Note: the PDK is modified. The flow below ran on IHP SG13G2 with a modified .lib file, in which the cells' delays, pin capacitances and power were randomly rescaled. The results are therefore not those of the original IHP SG13G2. The other PDK files (.lef, .gds, wire RC) are unchanged.

===== src/rtl/fa32_accumulator.sv =====
// Multi-operand accumulator: sums a valid/ready burst of 32-bit operands through one
// ripple full_adder_32bit and reports the sum plus a saturating count of carry-outs.
module fa_cell (
  input  logic a,
  input  logic b,
  input  logic ci,
  output logic s,
  output logic co
);
  assign s  = a ^ b ^ ci;
  assign co = (a & b) | (ci & (a ^ b));
endmodule

module full_adder_32bit (
  input  logic [31:0] a,
  input  logic [31:0] b,
  input  logic        cin,
  output logic [31:0] sum,
  output logic        cout
);
  logic [32:0] c;

  assign c[0] = cin;
  assign cout = c[32];

  for (genvar i = 0; i < 32; i++) begin : g_bit
    fa_cell u_cell (.a(a[i]), .b(b[i]), .ci(c[i]), .s(sum[i]), .co(c[i+1]));
  end
endmodule

module fa32_accumulator #(
  parameter int CNT_W   = 8,
  parameter int CARRY_W = 8
) (
  input  logic               clk,
  input  logic               rst_n,
  input  logic               start,
  input  logic [CNT_W-1:0]   op_count,
  input  logic               in_valid,
  output logic               in_ready,
  input  logic [31:0]        in_data,
  output logic               out_valid,
  input  logic               out_ready,
  output logic [31:0]        out_sum,
  output logic [CARRY_W-1:0] out_carry_cnt,
  output logic               busy
);
  typedef enum logic [1:0] {IDLE, ACCUM, DONE} state_t;

  state_t             state_q, state_d;
  logic [31:0]        acc_q;
  logic [CNT_W-1:0]   rem_q;
  logic [CARRY_W-1:0] carry_q;
  logic [31:0]        fa_sum;
  logic               fa_cout;
  logic               xfer;

  full_adder_32bit u_fa (.a(acc_q), .b(in_data), .cin(1'b0), .sum(fa_sum), .cout(fa_cout));

  assign xfer = in_valid && (state_q == ACCUM);

  always_comb begin
    state_d = state_q;
    case (state_q)
      IDLE:    if (start) state_d = (op_count == '0) ? DONE : ACCUM;
      ACCUM:   if (xfer && rem_q == CNT_W'(1)) state_d = DONE;
      DONE:    if (out_ready) state_d = IDLE;
      default: state_d = IDLE;
    endcase
  end

  always_ff @(posedge clk or negedge rst_n) begin
    if (!rst_n) begin
      state_q <= IDLE;
      acc_q   <= '0;
      rem_q   <= '0;
      carry_q <= '0;
    end else begin
      state_q <= state_d;
      if (state_q == IDLE && start) begin
        acc_q   <= '0;
        carry_q <= '0;
        rem_q   <= op_count;
      end else if (xfer) begin
        acc_q <= fa_sum;
        rem_q <= rem_q - CNT_W'(1);
        // counter sticks at all-ones once saturated
        if (fa_cout && carry_q != '1) carry_q <= carry_q + CARRY_W'(1);
      end
    end
  end

  assign in_ready      = (state_q == ACCUM);
  assign out_valid     = (state_q == DONE);
  assign busy          = (state_q != IDLE);
  assign out_sum       = acc_q;
  assign out_carry_cnt = carry_q;
endmodule


===== config.mk =====
export PLATFORM = ihp-sg13g2
export DESIGN_NAME = fa32_accumulator
export DESIGN_NICKNAME = d
export VERILOG_FILES = /design/src/rtl/fa32_accumulator.sv
export SDC_FILE = /design/constraint.sdc
export NUM_CORES = 1
export LEC_CHECK = 0
export CAP_MARGIN = 40
export CELL_PAD_IN_SITES_DETAIL_PLACEMENT = 0
export CELL_PAD_IN_SITES_GLOBAL_PLACEMENT = 1
export CORE_UTILIZATION = 35
export CTS_BUF_LIST = sg13g2_buf_8
export CTS_CLUSTER_SIZE = 6
export DETAILED_ROUTE_END_ITERATION = 10
export DONT_BUFFER_PORTS = 1
export LIB_FILES = /design/modified/sg13g2_stdcell_typ_1p20V_25C.lib
export PLACE_DENSITY = 0.72
export SKIP_LAST_GASP = 1
export SLEW_MARGIN = 20
export SYNTH_ARGS = -nofsm -noshare
export SYNTH_HDL_FRONTEND = slang
export SYNTH_SLANG_ARGS = --single-unit

===== constraint.sdc =====
create_clock -name clk -period 2.1 [get_ports clk]
set_input_delay 0.42 -clock clk [delete_from_list [all_inputs] [get_ports clk]]
set_output_delay 0.42 -clock clk [all_outputs]
set_load 0.01 [all_outputs]

===== ihp-sg13g2_excerpts/config.mk =====
# From ihp-sg13g2/config.mk (excerpt)
# A value set with ?= is a default, which the design's own settings replace.
export DONT_USE_CELLS += \
sg13g2_lgcp_1 \
sg13g2_sighold \
sg13g2_slgcp_1 \
sg13g2_dfrbp_2
export CORE_MARGIN ?= 17.5
export PLACE_DENSITY ?= 0.65
export MIN_ROUTING_LAYER    ?= Metal2
export MAX_ROUTING_LAYER    ?= Metal5

===== ihp-sg13g2_excerpts/tech.lef =====
# From ihp-sg13g2/lef/sg13g2_tech.lef (excerpt)
LAYER Metal2
  TYPE ROUTING ;
  DIRECTION VERTICAL ;
  PITCH 0.48 ;
  WIDTH 0.20 ;
END Metal2
LAYER Metal3
  TYPE ROUTING ;
  DIRECTION HORIZONTAL ;
  PITCH 0.42 ;
  WIDTH 0.20 ;
END Metal3
LAYER Metal4
  TYPE ROUTING ;
  DIRECTION VERTICAL ;
  PITCH 0.48 ;
  WIDTH 0.20 ;
END Metal4
LAYER Metal5
  TYPE ROUTING ;
  DIRECTION HORIZONTAL ;
  PITCH 0.42 ;
  WIDTH 0.20 ;
END Metal5
# From ihp-sg13g2/lef/sg13g2_stdcell.lef (excerpt)
SITE CoreSite
  CLASS CORE ;
  SIZE 0.48 BY 3.78 ;
END CoreSite

===== ihp-sg13g2_excerpts/setRC.tcl =====
# From ihp-sg13g2/setRC.tcl (excerpt)
# Resistance in kohm and capacitance in pF, per um of wire. Final timing uses extracted values instead.
set_layer_rc -layer Metal2 -resistance 2.53519E-03 -capacitance 1.69121E-04
set_layer_rc -layer Metal3 -resistance 1.54329E-03 -capacitance 1.82832E-04
set_layer_rc -layer Metal4 -resistance 6.31424E-04 -capacitance 1.66454E-04
set_layer_rc -layer Metal5 -resistance 6.84051E-04 -capacitance 8.57431E-05
set_wire_rc -signal -resistance 2.07259E-03 -capacitance 1.73072E-04
set_wire_rc -clock -resistance 2.48603E-03 -capacitance 1.44812E-04

===== ihp-sg13g2_excerpts/modified/cells.lib =====
/* modified .lib: these are not the original PDK's values */
/* Excerpt of the modified library that the flow read. Cells: for some kinds of gate, the type with
   the most total area after synthesis. Some cells of the worst setup path after layout are
   included. Some of that path's arcs have their delay table, with only the index points near the
   path's slews and loads. Where several tables fit an arc's edges, the slowest sets its delay;
   tables that set no delay on this path are left out. The other tables are samples, cut to their
   first index points. Other cells, attributes and tables are omitted. */
/* /design/modified/sg13g2_stdcell_typ_1p20V_25C.lib (modified) */
library (sg13g2_stdcell_typ_1p20V_25C) {
  delay_model : table_lookup;
  capacitive_load_unit (1,pf);
  leakage_power_unit : "1pW";
  time_unit : "1ns";
  voltage_unit : "1V";
  nom_voltage : 1.2;
  power_lut_template (POWER_7x7ds1) {
    variable_1 : input_transition_time;
    variable_2 : total_output_net_capacitance;
  }
  lu_table_template (TIMING_DELAY_7x7ds1) {
    variable_1 : input_net_transition;
    variable_2 : total_output_net_capacitance;
  }
  power_lut_template (passive_POWER_7x1ds1) {
    variable_1 : input_transition_time;
  }
  cell (sg13g2_a21o_1) {
    area : 12.7008;
    pin (X) {
      direction : "output";
      function : "((A1*A2)+B1)";
      max_capacitance : 0.3;
      timing () {
        related_pin : "A1";
        timing_sense : positive_unate;
        timing_type : combinational;
        when : "!B1";
        cell_rise (TIMING_DELAY_7x7ds1) {
          index_1 ("0.0186, 0.0966");
          index_2 ("0.001, 0.0234");
          values ( \
            "0.0848071, 0.159033", \
            "0.122475, 0.196832" \
          );
        }
      }
    }
    pin (A1) {
      direction : "input";
      capacitance : 0.00285346;
      rise_capacitance : 0.00284548;
      fall_capacitance : 0.00286145;
    }
    pin (A2) {
      direction : "input";
      capacitance : 0.00294771;
      rise_capacitance : 0.00299396;
      fall_capacitance : 0.00290144;
    }
    pin (B1) {
      direction : "input";
      capacitance : 0.00276321;
      rise_capacitance : 0.00283076;
      fall_capacitance : 0.00269568;
    }
  }
  cell (sg13g2_a21oi_1) {
    area : 9.072;
    cell_leakage_power : 64.1071;
    pin (Y) {
      direction : "output";
      function : "!((A1*A2)+B1)";
      max_capacitance : 0.3;
    }
    pin (A1) {
      direction : "input";
      capacitance : 0.00316462;
      rise_capacitance : 0.00313522;
      fall_capacitance : 0.00319402;
    }
    pin (A2) {
      direction : "input";
      capacitance : 0.00320196;
      rise_capacitance : 0.00325061;
      fall_capacitance : 0.00315332;
    }
    pin (B1) {
      direction : "input";
      capacitance : 0.0030222;
      rise_capacitance : 0.00309624;
      fall_capacitance : 0.00294818;
    }
  }
  cell (sg13g2_and2_1) {
    area : 9.072;
    cell_leakage_power : 129.353;
    pin (X) {
      direction : "output";
      function : "(A*B)";
      max_capacitance : 0.3;
      timing () {
        related_pin : "A";
        timing_sense : positive_unate;
        timing_type : combinational;
        cell_rise (TIMING_DELAY_7x7ds1) {
          index_1 ("0.0186, 0.0966, 0.174");
          index_2 ("0.001, 0.0234");
          values ( \
            "0.0510491, 0.104013", \
            "0.0758351, 0.129549", \
            "0.0921005, 0.14645" \
          );
        }
      }
    }
    pin (A) {
      direction : "input";
      capacitance : 0.00277139;
      rise_capacitance : 0.00277336;
      fall_capacitance : 0.00276941;
    }
    pin (B) {
      direction : "input";
      capacitance : 0.00276437;
      rise_capacitance : 0.00282256;
      fall_capacitance : 0.00270619;
    }
  }
  cell (sg13g2_buf_1) {
    area : 7.2576;
    cell_leakage_power : 89.3568;
    pin (X) {
      direction : "output";
      function : "A";
      max_capacitance : 0.3;
    }
    pin (A) {
      direction : "input";
      capacitance : 0.00219549;
      rise_capacitance : 0.00222395;
      fall_capacitance : 0.00216703;
    }
  }
  cell (sg13g2_buf_2) {
    area : 9.072;
    pin (X) {
      direction : "output";
      function : "A";
      max_capacitance : 0.6;
      timing () {
        related_pin : "A";
        timing_sense : positive_unate;
        timing_type : combinational;
        cell_fall (TIMING_DELAY_7x7ds1) {
          index_1 ("0.0186, 0.0966, 0.174");
          index_2 ("0.001, 0.0468, 0.078");
          values ( \
            "0.0579953, 0.11644, 0.149821", \
            "0.0924623, 0.152142, 0.185603", \
            "0.115123, 0.176612, 0.210219" \
          );
        }
      }
    }
    pin (A) {
      direction : "input";
      capacitance : 0.00254068;
      rise_capacitance : 0.00258311;
      fall_capacitance : 0.00249825;
    }
  }
  cell (sg13g2_dfrbpq_1) {
    area : 48.9888;
    cell_leakage_power : 342.046;
    pin (Q) {
      direction : "output";
      function : "IQ";
      max_capacitance : 0.3;
      timing () {
        related_pin : "CLK";
        timing_sense : non_unate;
        timing_type : rising_edge;
        cell_rise (TIMING_DELAY_7x7ds1) {
          index_1 ("0.0186, 0.0966, 0.174");
          index_2 ("0.001, 0.0234, 0.039");
          values ( \
            "0.151623, 0.214909, 0.256926", \
            "0.188067, 0.251911, 0.29404", \
            "0.212965, 0.276693, 0.318811" \
          );
        }
      }
    }
    pin (CLK) {
      direction : "input";
      capacitance : 0.00249271;
      rise_capacitance : 0.00267242;
      fall_capacitance : 0.00228306;
      internal_power () {
        rise_power (passive_POWER_7x1ds1) {
          index_1 ("0.0186, 0.0966, 0.174");
          values ( \
            "0.00961072, 0.00927463, 0.0092976" \
          );
        }
      }
    }
    pin (D) {
      direction : "input";
      capacitance : 0.00127766;
      rise_capacitance : 0.00126858;
      fall_capacitance : 0.00128675;
    }
    pin (RESET_B) {
      direction : "input";
      capacitance : 0.00457799;
      rise_capacitance : 0.00458693;
      fall_capacitance : 0.00457054;
    }
    ff (IQ,IQN) {
      clear : "RESET_B'";
      clocked_on : "CLK";
      next_state : "D";
    }
  }
  cell (sg13g2_inv_1) {
    area : 5.4432;
    cell_leakage_power : 39.692;
    pin (Y) {
      direction : "output";
      function : "!(A)";
      max_capacitance : 0.3;
      timing () {
        related_pin : "A";
        timing_sense : negative_unate;
        timing_type : combinational;
        cell_rise (TIMING_DELAY_7x7ds1) {
          index_1 ("0.0186, 0.0966, 0.174");
          index_2 ("0.001, 0.0234, 0.039");
          values ( \
            "0.0129558, 0.053485, 0.0807263", \
            "0.025095, 0.0802488, 0.108575", \
            "0.0311594, 0.101449, 0.133079" \
          );
        }
      }
    }
    pin (A) {
      direction : "input";
      capacitance : 0.00286745;
      rise_capacitance : 0.0029192;
      fall_capacitance : 0.00281571;
    }
  }
  cell (sg13g2_mux2_1) {
    area : 18.144;
    cell_leakage_power : 115.779;
    pin (X) {
      direction : "output";
      function : "(!S*A0)+(S*A1)";
      max_capacitance : 0.3;
      timing () {
        related_pin : "A0";
        timing_sense : positive_unate;
        timing_type : combinational;
        cell_rise (TIMING_DELAY_7x7ds1) {
          index_1 ("0.0186, 0.0966, 0.174");
          index_2 ("0.001, 0.0234, 0.039");
          values ( \
            "0.0816506, 0.154637, 0.200513", \
            "0.118354, 0.191684, 0.23766", \
            "0.14333, 0.217583, 0.263707" \
          );
        }
      }
    }
    pin (A0) {
      direction : "input";
      capacitance : 0.00339227;
      rise_capacitance : 0.00344407;
      fall_capacitance : 0.00334046;
    }
    pin (A1) {
      direction : "input";
      capacitance : 0.00351922;
      rise_capacitance : 0.00357082;
      fall_capacitance : 0.00346763;
    }
    pin (S) {
      direction : "input";
      capacitance : 0.00616138;
      rise_capacitance : 0.00621784;
      fall_capacitance : 0.00610492;
    }
  }
  cell (sg13g2_nand2_1) {
    area : 7.2576;
    cell_leakage_power : 69.8712;
    pin (Y) {
      direction : "output";
      function : "!(A*B)";
      max_capacitance : 0.3;
      internal_power () {
        related_pin : "B";
        rise_power (POWER_7x7ds1) {
          index_1 ("0.0186, 0.0966");
          index_2 ("0.001, 0.0234");
          values ( \
            "0.00187979, 0.00202197", \
            "0.00173278, 0.00189078" \
          );
        }
      }
    }
    pin (A) {
      direction : "input";
      capacitance : 0.00291479;
      rise_capacitance : 0.00295692;
      fall_capacitance : 0.00287266;
    }
    pin (B) {
      direction : "input";
      capacitance : 0.0030079;
      rise_capacitance : 0.00312699;
      fall_capacitance : 0.0028888;
    }
  }
  cell (sg13g2_nand3_1) {
    area : 9.072;
    pin (Y) {
      direction : "output";
      function : "!(A*B*C)";
      max_capacitance : 0.3;
      timing () {
        related_pin : "C";
        timing_sense : negative_unate;
        timing_type : combinational;
        cell_rise (TIMING_DELAY_7x7ds1) {
          index_1 ("0.0186, 0.0966, 0.174");
          index_2 ("0.001, 0.0234, 0.039");
          values ( \
            "0.0219706, 0.0671259, 0.0976087", \
            "0.0432275, 0.0977144, 0.128831", \
            "0.0554958, 0.122639, 0.156804" \
          );
        }
      }
    }
    pin (A) {
      direction : "input";
      capacitance : 0.00290857;
      rise_capacitance : 0.0029449;
      fall_capacitance : 0.00287224;
    }
    pin (B) {
      direction : "input";
      capacitance : 0.00303958;
      rise_capacitance : 0.00314606;
      fall_capacitance : 0.00293311;
    }
    pin (C) {
      direction : "input";
      capacitance : 0.00300896;
      rise_capacitance : 0.00313125;
      fall_capacitance : 0.00288667;
    }
  }
  cell (sg13g2_nor2_1) {
    area : 7.2576;
    cell_leakage_power : 53.9003;
    pin (Y) {
      direction : "output";
      function : "!(A+B)";
      max_capacitance : 0.3;
      timing () {
        related_pin : "A";
        timing_sense : negative_unate;
        timing_type : combinational;
        cell_rise (TIMING_DELAY_7x7ds1) {
          index_1 ("0.0186, 0.0966, 0.174");
          index_2 ("0.001, 0.0234");
          values ( \
            "0.0251687, 0.10375", \
            "0.0393664, 0.122424", \
            "0.0470808, 0.138718" \
          );
        }
      }
    }
    pin (A) {
      direction : "input";
      capacitance : 0.00294946;
      rise_capacitance : 0.00292181;
      fall_capacitance : 0.0029771;
    }
    pin (B) {
      direction : "input";
      capacitance : 0.00283149;
      rise_capacitance : 0.00290299;
      fall_capacitance : 0.00275998;
    }
  }
  cell (sg13g2_o21ai_1) {
    area : 9.072;
    cell_leakage_power : 111.443;
    pin (Y) {
      direction : "output";
      function : "!((A1+A2)*B1)";
      max_capacitance : 0.3;
      timing () {
        related_pin : "A1";
        timing_sense : negative_unate;
        timing_type : combinational;
        cell_rise (TIMING_DELAY_7x7ds1) {
          index_1 ("0.0186, 0.0966");
          index_2 ("0.001, 0.0234");
          values ( \
            "0.0755309, 0.252699", \
            "0.107744, 0.289316" \
          );
        }
      }
      internal_power () {
        related_pin : "B1";
        rise_power (POWER_7x7ds1) {
          index_1 ("0.0186, 0.0966");
          index_2 ("0.001, 0.0234");
          values ( \
            "0.00139817, 0.00182217", \
            "0.00127155, 0.00162731" \
          );
        }
      }
    }
    pin (A1) {
      direction : "input";
      capacitance : 0.00337155;
      rise_capacitance : 0.00346418;
      fall_capacitance : 0.00327892;
    }
    pin (A2) {
      direction : "input";
      capacitance : 0.0033406;
      rise_capacitance : 0.00352754;
      fall_capacitance : 0.00315366;
    }
    pin (B1) {
      direction : "input";
      capacitance : 0.00320963;
      rise_capacitance : 0.00329962;
      fall_capacitance : 0.00311964;
    }
  }
  cell (sg13g2_or3_1) {
    area : 12.7008;
    cell_leakage_power : 80.4692;
    pin (X) {
      direction : "output";
      function : "(A+B+C)";
      max_capacitance : 0.3;
    }
    pin (A) {
      direction : "input";
      capacitance : 0.00280177;
      rise_capacitance : 0.00281319;
      fall_capacitance : 0.00279035;
    }
    pin (B) {
      direction : "input";
      capacitance : 0.00272984;
      rise_capacitance : 0.00276953;
      fall_capacitance : 0.00269015;
    }
    pin (C) {
      direction : "input";
      capacitance : 0.00259533;
      rise_capacitance : 0.00269934;
      fall_capacitance : 0.00249132;
    }
  }
  cell (sg13g2_or4_1) {
    area : 14.5152;
    pin (X) {
      direction : "output";
      function : "(A+B+C+D)";
      max_capacitance : 0.3;
      timing () {
        related_pin : "C";
        timing_sense : positive_unate;
        timing_type : combinational;
        cell_fall (TIMING_DELAY_7x7ds1) {
          index_1 ("0.0186, 0.0966");
          index_2 ("0.001, 0.0234");
          values ( \
            "0.157926, 0.240233", \
            "0.182272, 0.265186" \
          );
        }
      }
    }
    pin (A) {
      direction : "input";
      capacitance : 0.00279488;
      rise_capacitance : 0.0028091;
      fall_capacitance : 0.00278065;
    }
    pin (B) {
      direction : "input";
      capacitance : 0.00269692;
      rise_capacitance : 0.00273483;
      fall_capacitance : 0.00265902;
    }
    pin (C) {
      direction : "input";
      capacitance : 0.00266154;
      rise_capacitance : 0.0027166;
      fall_capacitance : 0.00260649;
    }
    pin (D) {
      direction : "input";
      capacitance : 0.00257287;
      rise_capacitance : 0.0026855;
      fall_capacitance : 0.00246025;
    }
  }
  cell (sg13g2_xnor2_1) {
    area : 14.5152;
    cell_leakage_power : 138.285;
    pin (Y) {
      direction : "output";
      function : "!(A^B)";
      max_capacitance : 0.3;
      timing () {
        related_pin : "A";
        timing_sense : non_unate;
        timing_type : combinational;
        cell_rise (TIMING_DELAY_7x7ds1) {
          index_1 ("0.0186, 0.0966");
          index_2 ("0.001, 0.0234");
          values ( \
            "0.0446048, 0.15286", \
            "0.067189, 0.179238" \
          );
        }
      }
    }
    pin (A) {
      direction : "input";
      capacitance : 0.00522826;
      rise_capacitance : 0.00525913;
      fall_capacitance : 0.0051974;
    }
    pin (B) {
      direction : "input";
      capacitance : 0.00473213;
      rise_capacitance : 0.00475194;
      fall_capacitance : 0.00471232;
    }
  }
}

(results with the modified .lib)
* After elaboration in Yosys (flattened, before gate mapping)
Index checks and enable logic that the tools add are counted.
** Word-level totals
- Bits in registers :: 50
- Output and inout bits :: 43
- Logic and storage cells :: 193
** Cells by class
- $add $sub $neg :: 2
- Equal/unequal tests :: 7
- Muxes and demuxes :: 12
- Bitwise logic cells :: 157
- Reduce and logical (&&, ||, !) cells :: 11
** Operators by type and width (count)
- $mux 32 :: 2
- $and 1x1->1 :: 63
- $xor 1x1->1 :: 63
- $mux 8 :: 5
- $or 1x1->1 :: 31
- $add 8x1->8 const B :: 1
- $eq 8x1->1 const B :: 1
- $logic_not 8->1 :: 1
- $mux 2 :: 4
- $ne 8x8->1 const B :: 1
- $sub 8x1->8 const B :: 1
- $pmux 2 s3 :: 1
- $reduce_bool 2->1 :: 3
- $logic_and 1x1->1 :: 4
- $ne 2x1->1 const B :: 2
- $reduce_and 3->1 :: 1
- $eq 2x1->1 const B :: 1
- $eq 2x2->1 const B :: 1
- $logic_not 2->1 :: 1
- $ne 2x2->1 const B :: 1
- $reduce_and 2->1 :: 1

* Logic depth before layout (Yosys ltp)
- Depth in word-level cells :: 67
- Gate-level depth with buffers :: 13

* By module
A second synthesis with hierarchy kept.
** Unflattened totals
- Cell total of the unflattened synthesis :: 418
- Area, all modules :: 5902.1 µm²
** By module, submodules not included
- fa32_accumulator :: times used 1, cells an instance 258, area each 4218.3 µm², seq. area each 2449.4 µm²
- fa_cell :: times used 32, cells an instance 5, area each 52.6 µm², seq. area each 0.0 µm²

* Least setup slack after synthesis
OpenSTA, ideal clock, no wires.
- Path kind :: in2reg
- Start :: in in_data[0]
- End :: reg acc_q[30], in the netlist out_sum[30]
- Data arrival time :: 2.004 ns
- Data required time :: 1.984 ns
- Setup slack :: -0.020 ns
- Stages :: 13
- Buffers on the path :: 1
- Cell sequence :: a22oi_1 -> or4_1 -> a21oi_2 -> a221oi_1 -> buf_4 -> or3_1 -> and2_2 -> a221oi_1 -> o21ai_1 -> a21oi_1 -> xor2_1 -> mux2_1 -> a21o_1
** On the way
- Cells in the longest elaborated chain, start to end :: 62
** RTL lines
- start: declaration :: RTL line 41 : input logic [31:0] in_data,
- $and 1x1->1 (2 in series) :: RTL line 11 : assign co = (a & b) | (ci & (a ^ b));
- $or 1x1->1 :: RTL line 11
- $and 1x1->1 :: RTL line 11
- $or 1x1->1 :: RTL line 11
- $and 1x1->1 :: RTL line 11
- $or 1x1->1 :: RTL line 11
- $and 1x1->1 :: RTL line 11
- $or 1x1->1 :: RTL line 11
- [... 45 more ...]
- $or 1x1->1 :: RTL line 11
- $and 1x1->1 :: RTL line 11
- $or 1x1->1 :: RTL line 11
- $and 1x1->1 :: RTL line 11
- $or 1x1->1 :: RTL line 11
- $xor 1x1->1 :: RTL line 10 : assign s = a ^ b ^ ci;
- $mux 32 :: RTL line 84 : end else if (xfer) begin
- $mux 32 :: RTL line 80 : if (state_q == IDLE && start) begin
- end signal: assignment :: RTL line 85 : acc_q <= fa_sum;
- end: declaration :: RTL line 51 : logic [31:0] acc_q;
Every way passes these cells. The select of a mux whose other input is x is not followed.
A chain may end at the register's enable or synchronous reset.

* Final worst setup path
- Start :: in in_data[0]
- End :: reg acc_q[15], in the netlist out_sum[15]
** On the way
- Cells in the longest elaborated chain, start to end :: 32
** RTL lines (RTL line)
- $and 1x1->1 (2 in series) :: 11
- $or 1x1->1 :: 11
- $and 1x1->1 :: 11
- $or 1x1->1 :: 11
- $and 1x1->1 :: 11
- $or 1x1->1 :: 11
- $and 1x1->1 :: 11
- $or 1x1->1 :: 11
- [... 15 more ...]
- $or 1x1->1 :: 11
- $and 1x1->1 :: 11
- $or 1x1->1 :: 11
- $and 1x1->1 :: 11
- $or 1x1->1 :: 11
- $xor 1x1->1 :: 10
- $mux 32 :: 84
- $mux 32 :: 80
Every way passes these cells. The select of a mux whose other input is x is not followed.

* Cells and area after synthesis, for the excerpt's cell types
** Cells by type
- dfrbpq_1 :: count 50, total area 2449.4 µm²
- o21ai_1 :: count 63, total area 571.5 µm²
- nand2_1 :: count 62, total area 450.0 µm²
- nor2_1 :: count 60, total area 435.5 µm²
- buf_1 :: count 45, total area 326.6 µm²
- xnor2_1 :: count 21, total area 304.8 µm²
- a21oi_1 :: count 33, total area 299.4 µm²
- a21o_1 :: count 23, total area 292.1 µm²
- inv_1 :: count 32, total area 174.2 µm²
- and2_1 :: count 16, total area 145.2 µm²
- or3_1 :: count 8, total area 101.6 µm²
- nand3_1 :: count 9, total area 81.6 µm²
- mux2_1 :: count 2, total area 36.3 µm²
- or4_1 :: count 2, total area 29.0 µm²
- types not in the excerpt (18) :: count 101, total area 1198.6 µm²
- all cells :: count 527, total area 6895.9 µm²

* Worst setup path after layout, arc by arc
Extracted parasitics: loads include the wires, and delays are computed at the effective capacitance, not at the whole load.
** Start of the path
- Path kind :: in2reg
- Input arrival :: 0.4200 ns
** Arc by arc
- a22oi_1 :: pins A1 -> Y, edges rise -> fall, wire delay to the input 0.0001 ns, slew at the input 0.0002 ns, fanout 2, load capacitance 0.0078 pF, arc delay 0.0684 ns
- or4_1 :: pins B -> X, edges fall -> fall, wire delay to the input 0.0001 ns, slew at the input 0.0734 ns, fanout 2, load capacitance 0.0134 pF, arc delay 0.2354 ns
- a21oi_2 :: pins A2 -> Y, edges fall -> rise, wire delay to the input 0.0002 ns, slew at the input 0.0710 ns, fanout 3, load capacitance 0.0136 pF, arc delay 0.1130 ns
- a221oi_1 :: pins A1 -> Y, edges rise -> fall, wire delay to the input 0.0001 ns, slew at the input 0.0866 ns, fanout 3, load capacitance 0.0156 pF, arc delay 0.1589 ns
- buf_2 :: pins A -> X, edges fall -> fall, wire delay to the input 0.0003 ns, slew at the input 0.1418 ns, fanout 4, load capacitance 0.0176 pF, arc delay 0.1277 ns
- o21ai_1 :: pins A1 -> Y, edges fall -> rise, wire delay to the input 0.0002 ns, slew at the input 0.0402 ns, fanout 2, load capacitance 0.0081 pF, arc delay 0.1410 ns
- nand3b_1 :: pins B -> Y, edges rise -> fall, wire delay to the input 0.0001 ns, slew at the input 0.1272 ns, fanout 3, load capacitance 0.0090 pF, arc delay 0.0991 ns
- buf_2 :: pins A -> X, edges fall -> fall, wire delay to the input 0.0000 ns, slew at the input 0.0744 ns, fanout 2, load capacitance 0.0137 pF, arc delay 0.0990 ns
- a21oi_2 :: pins A2 -> Y, edges fall -> rise, wire delay to the input 0.0002 ns, slew at the input 0.0327 ns, fanout 1, load capacitance 0.0067 pF, arc delay 0.0766 ns
- a21o_1 :: pins B1 -> X, edges rise -> rise, wire delay to the input 0.0001 ns, slew at the input 0.0579 ns, fanout 3, load capacitance 0.0118 pF, arc delay 0.1074 ns
- a21o_1 :: pins A1 -> X, edges rise -> rise, wire delay to the input 0.0001 ns, slew at the input 0.0657 ns, fanout 2, load capacitance 0.0120 pF, arc delay 0.1439 ns
- a21oi_2 :: pins A2 -> Y, edges rise -> fall, wire delay to the input 0.0001 ns, slew at the input 0.0646 ns, fanout 2, load capacitance 0.0090 pF, arc delay 0.0789 ns
- or4_1 :: pins C -> X, edges fall -> fall, wire delay to the input 0.0001 ns, slew at the input 0.0520 ns, fanout 1, load capacitance 0.0040 pF, arc delay 0.1795 ns
- nand3_1 :: pins C -> Y, edges fall -> rise, wire delay to the input 0.0000 ns, slew at the input 0.0423 ns, fanout 1, load capacitance 0.0018 pF, arc delay 0.0302 ns
** At the end point
- Data arrival time :: 2.0807 ns
- Data required time :: 2.1565 ns
- Setup slack :: 0.0758 ns

(results with the modified .lib)
==> run metrics <==
Post-DP Area between 6000 and 7000 sq um; layout cell share with drive strength beyond 1 a little over 4%; status finished, final reports clean; post-DP HPWL roughly 11 mm; worst skew pair latency ~0.17 ns; Final Hold Fails 0; Critical Path RT about 2.2 ns; die span in y 175.4 microns; register share of total power 46.8%; type of the tightest min-delay check reg -> reg; combinational power share 38.5%; VDD IR-drop max ~0.014 V; Max Root-Sink Buffers 2; Setup Viol. Count Final 0; Metal3 wire length ~6.7 mm; Inserted Diodes 0; area leader, netlist dfrbpq_1; CP delay by family, top compound AO/OA/AOI/OAI gates; Fmax achieved roughly 500 MHz; Critical-path top delay cell or4_1; Main synth FF type dfrbpq_1; Routed Antenna Nets 0; Sw Share between 30% and 40%; Slew Limit Fails 0; DP Worst Slack -0.07300 ns; total internal power approximately 2500 uW; # Taps 0; clk root buf buf_8; num rows 36; crit share post-route a little over nine tenths; I/O pins 88; Clock Sink Count 50; vias between 3000 and 4000; register area share after synthesis 35.52%; WS Path Type in -> reg; RSZ-0062 raised after global routing true; wire length on Metal4 118 microns; Post-Route WL approximately 15 mm; TritonRoute pass-1 iters 4; effective utilization at floorplan approximately 36%; Design Power just under 4000 uW; clock skew about 0.004 ns; pwr/cell area between 500 and 600 nW/um^2; crit path capture type flop; max-fanout violation count 0; CP peak stage delay 0.24 ns; 1st-iter DRT viols about 150; Die ar. ~31000 sq um; Worst-Margin Slew 0.2697 ns; Max FO, Critical Path 4; Syn Area/Cell between 10 and 15 sq um; Buf/Inv on CP 2; Net Switching roughly 1400 uW; Metal2 Wirelength ~8.1 mm; initial antenna violation count 0; Synth area leaders dfrbpq_1 36%, o21ai_1 8.3%, nand2_1 6.5%; Arrival @ worst endpoint 2.08 ns; Clock Pin Slew Worst Setup and Hold Paths roughly 0.03 ns; TritonCTS clock tree built; non-filler cells, final about 540; vias in the first global route approximately 3400; power share of the clock group approximately 15%; largest net degree at the start of global routing between 50 and 60; cells along the critical path a22oi_1, or4_1, a21oi_2, a221oi_1, buf_2, o21ai_1, nand3b_1, buf_2, a21oi_2, a21o_1, a21o_1, a21oi_2, or4_1, nand3_1; post-placement cell count ~520; DR DRC count 0; Total GRT Usage approximately 6.5%; Max Cap Violations 0; top-count cell post-synth o21ai_1; Commonest cells post-synth 63 x o21ai_1, 62 x nand2_1, 60 x nor2_1, 50 x dfrbpq_1, 45 x buf_1; Lkg Pwr just under 0.6 uW; Final Wtd Congestion around 0.50; syn nets ~570; Die Wd between 150 and 200 microns; port bufs 0; Synth Cell Area 6897 sq um; Top cell by count, worst path a21oi_2; Via density roughly 6.4; Synth top area share 35.52%; minimum clock period a little over 2 ns; final setup margin 0.07583 ns; Slew HR between 80% and 90%; flops & latches, synth 50; mean routed wirelength per cell roughly 28 microns; P&R area growth vs syn 3.157%; first-pass GRT wire length ~23 mm; YS warnings 1; startpoint types primary input; Congestion Overflow GR 0; Design Area, Final ~7000 sq um; Yosys cell types 32; TritonCTS Buffers 9; Final nets 580; H-tree depth 3; Core Area roughly 19000 sq um; Mapped Cells 527
==> layer usage <==
metal   GRT usage (%)  up-vias  share of wire [%]
Metal1              -     1834                  -
Metal2          16.30     1590                 54
Metal3          10.48       37                 45
Metal4              0        0               0.79
Metal5              0        -                  0
==> repair_timing <==
| action | in CTS | in global routing |
|---|---|---|
| hold buffers | 0 | 0 |
| setup buffers | 0 | 4 |
| gates resized for setup | 0 | 6 |
| endpoints found under the hold margin | 0 | 0 |
| setup endpoints to repair | 0 | 3 |
==> flip-flops by register name (all words and copies together), names as in the netlist <==
register,count
out_carry_cnt,8
out_sum,32
rem_q,8
state_q,2
==> cell type report <==
class | instances | area (sq um)
fill | 1252 | 11890
multi-input combinational | 396 | 3905
clock buffer | 9 | 212.3
clock inverter | 6 | 32.66
timing repair buffer | 46 | 341.1
inverter | 32 | 174.2
sequential | 50 | 2449
==> cells in the final DEF (no fill, tap or decap), types with 2 or more instances in the layout <==
cell type,n
a21oi_1,30
nand4_1,2
a22oi_1,18
buf_2,4
nor3_2,2
or4_1,2
nand2b_1,3
dfrbpq_1,50
nor3_1,13
nor2_1,60
xor2_1,17
a221oi_1,11
xnor2_1,21
nor4_1,6
and2_1,16
a21oi_2,4
mux2_1,2
a21o_1,23
or2_1,7
nand3b_1,4
and3_1,2
inv_1,38
nor2b_1,6
and4_1,2
nand2_1,62
buf_8,9
or3_1,8
buf_1,42
o21ai_1,63
nand3_1,9
==> final timing paths <==
| check | endpoint | slack, ns | startpoint | cells past startpoint |
|---|---|---|---|---|
| worst max register to register | out_sum[15] | 0.12 | out_sum[1] | 14 |
| min in group asynchronous | out_sum[16] | 0.35 | rst_n | 0 |
| worst min-delay path | out_sum[1] | 0.29 | out_sum[1] | 2 |
| worst min register to register | out_sum[1] | 0.29 | out_sum[1] | 2 |
| max in group asynchronous | out_sum[31] | 1.70 | rst_n | 0 |
| worst max-delay path | out_sum[15] | 0.08 | in_data[0] | 14 |
==> through the flow <==
step           hold slack [ns]  setup TNS, ns  utilization, %
6_report                0.2902              0           37.43
5_1_grt                 0.3253       -0.06361           37.43
4_1_cts                 0.2944              0           37.20
3_5_place_dp            0.2856        -0.1823           35.91
3_3_place_gp            0.2839       -0.07828           35.91
2_1_floorplan           0.2761              0               -
==> power by group through the flow <==
stage	Combinational [uW]	Sequential, uW	Clock (uW)
finish	1530	1860	584
global route	1740	1900	643
CTS	1530	1870	605
detailed placement	1520	1880	0
global placement	1490	1870	0
floorplan	1340	1720	0
==> cells by family after synthesis <==
group,Yosys count,share of synthesized area (%)
and+or+nand+nor,207,25.63
xor gates and xnor gates,38,7.999
DFF,50,35.52
buffers and inverters,81,8.104
AOI/OAI and AO/OA,149,22.22
muxes,2,0.5262
==> tightest hold or removal path, stage by stage (launching register included) <==
cell and delay (ns):
dfrbpq_1 0.18, nand2_1 0.03, o21ai_1 0.04
No activity file was read; power rests on OpenSTA's default activity.
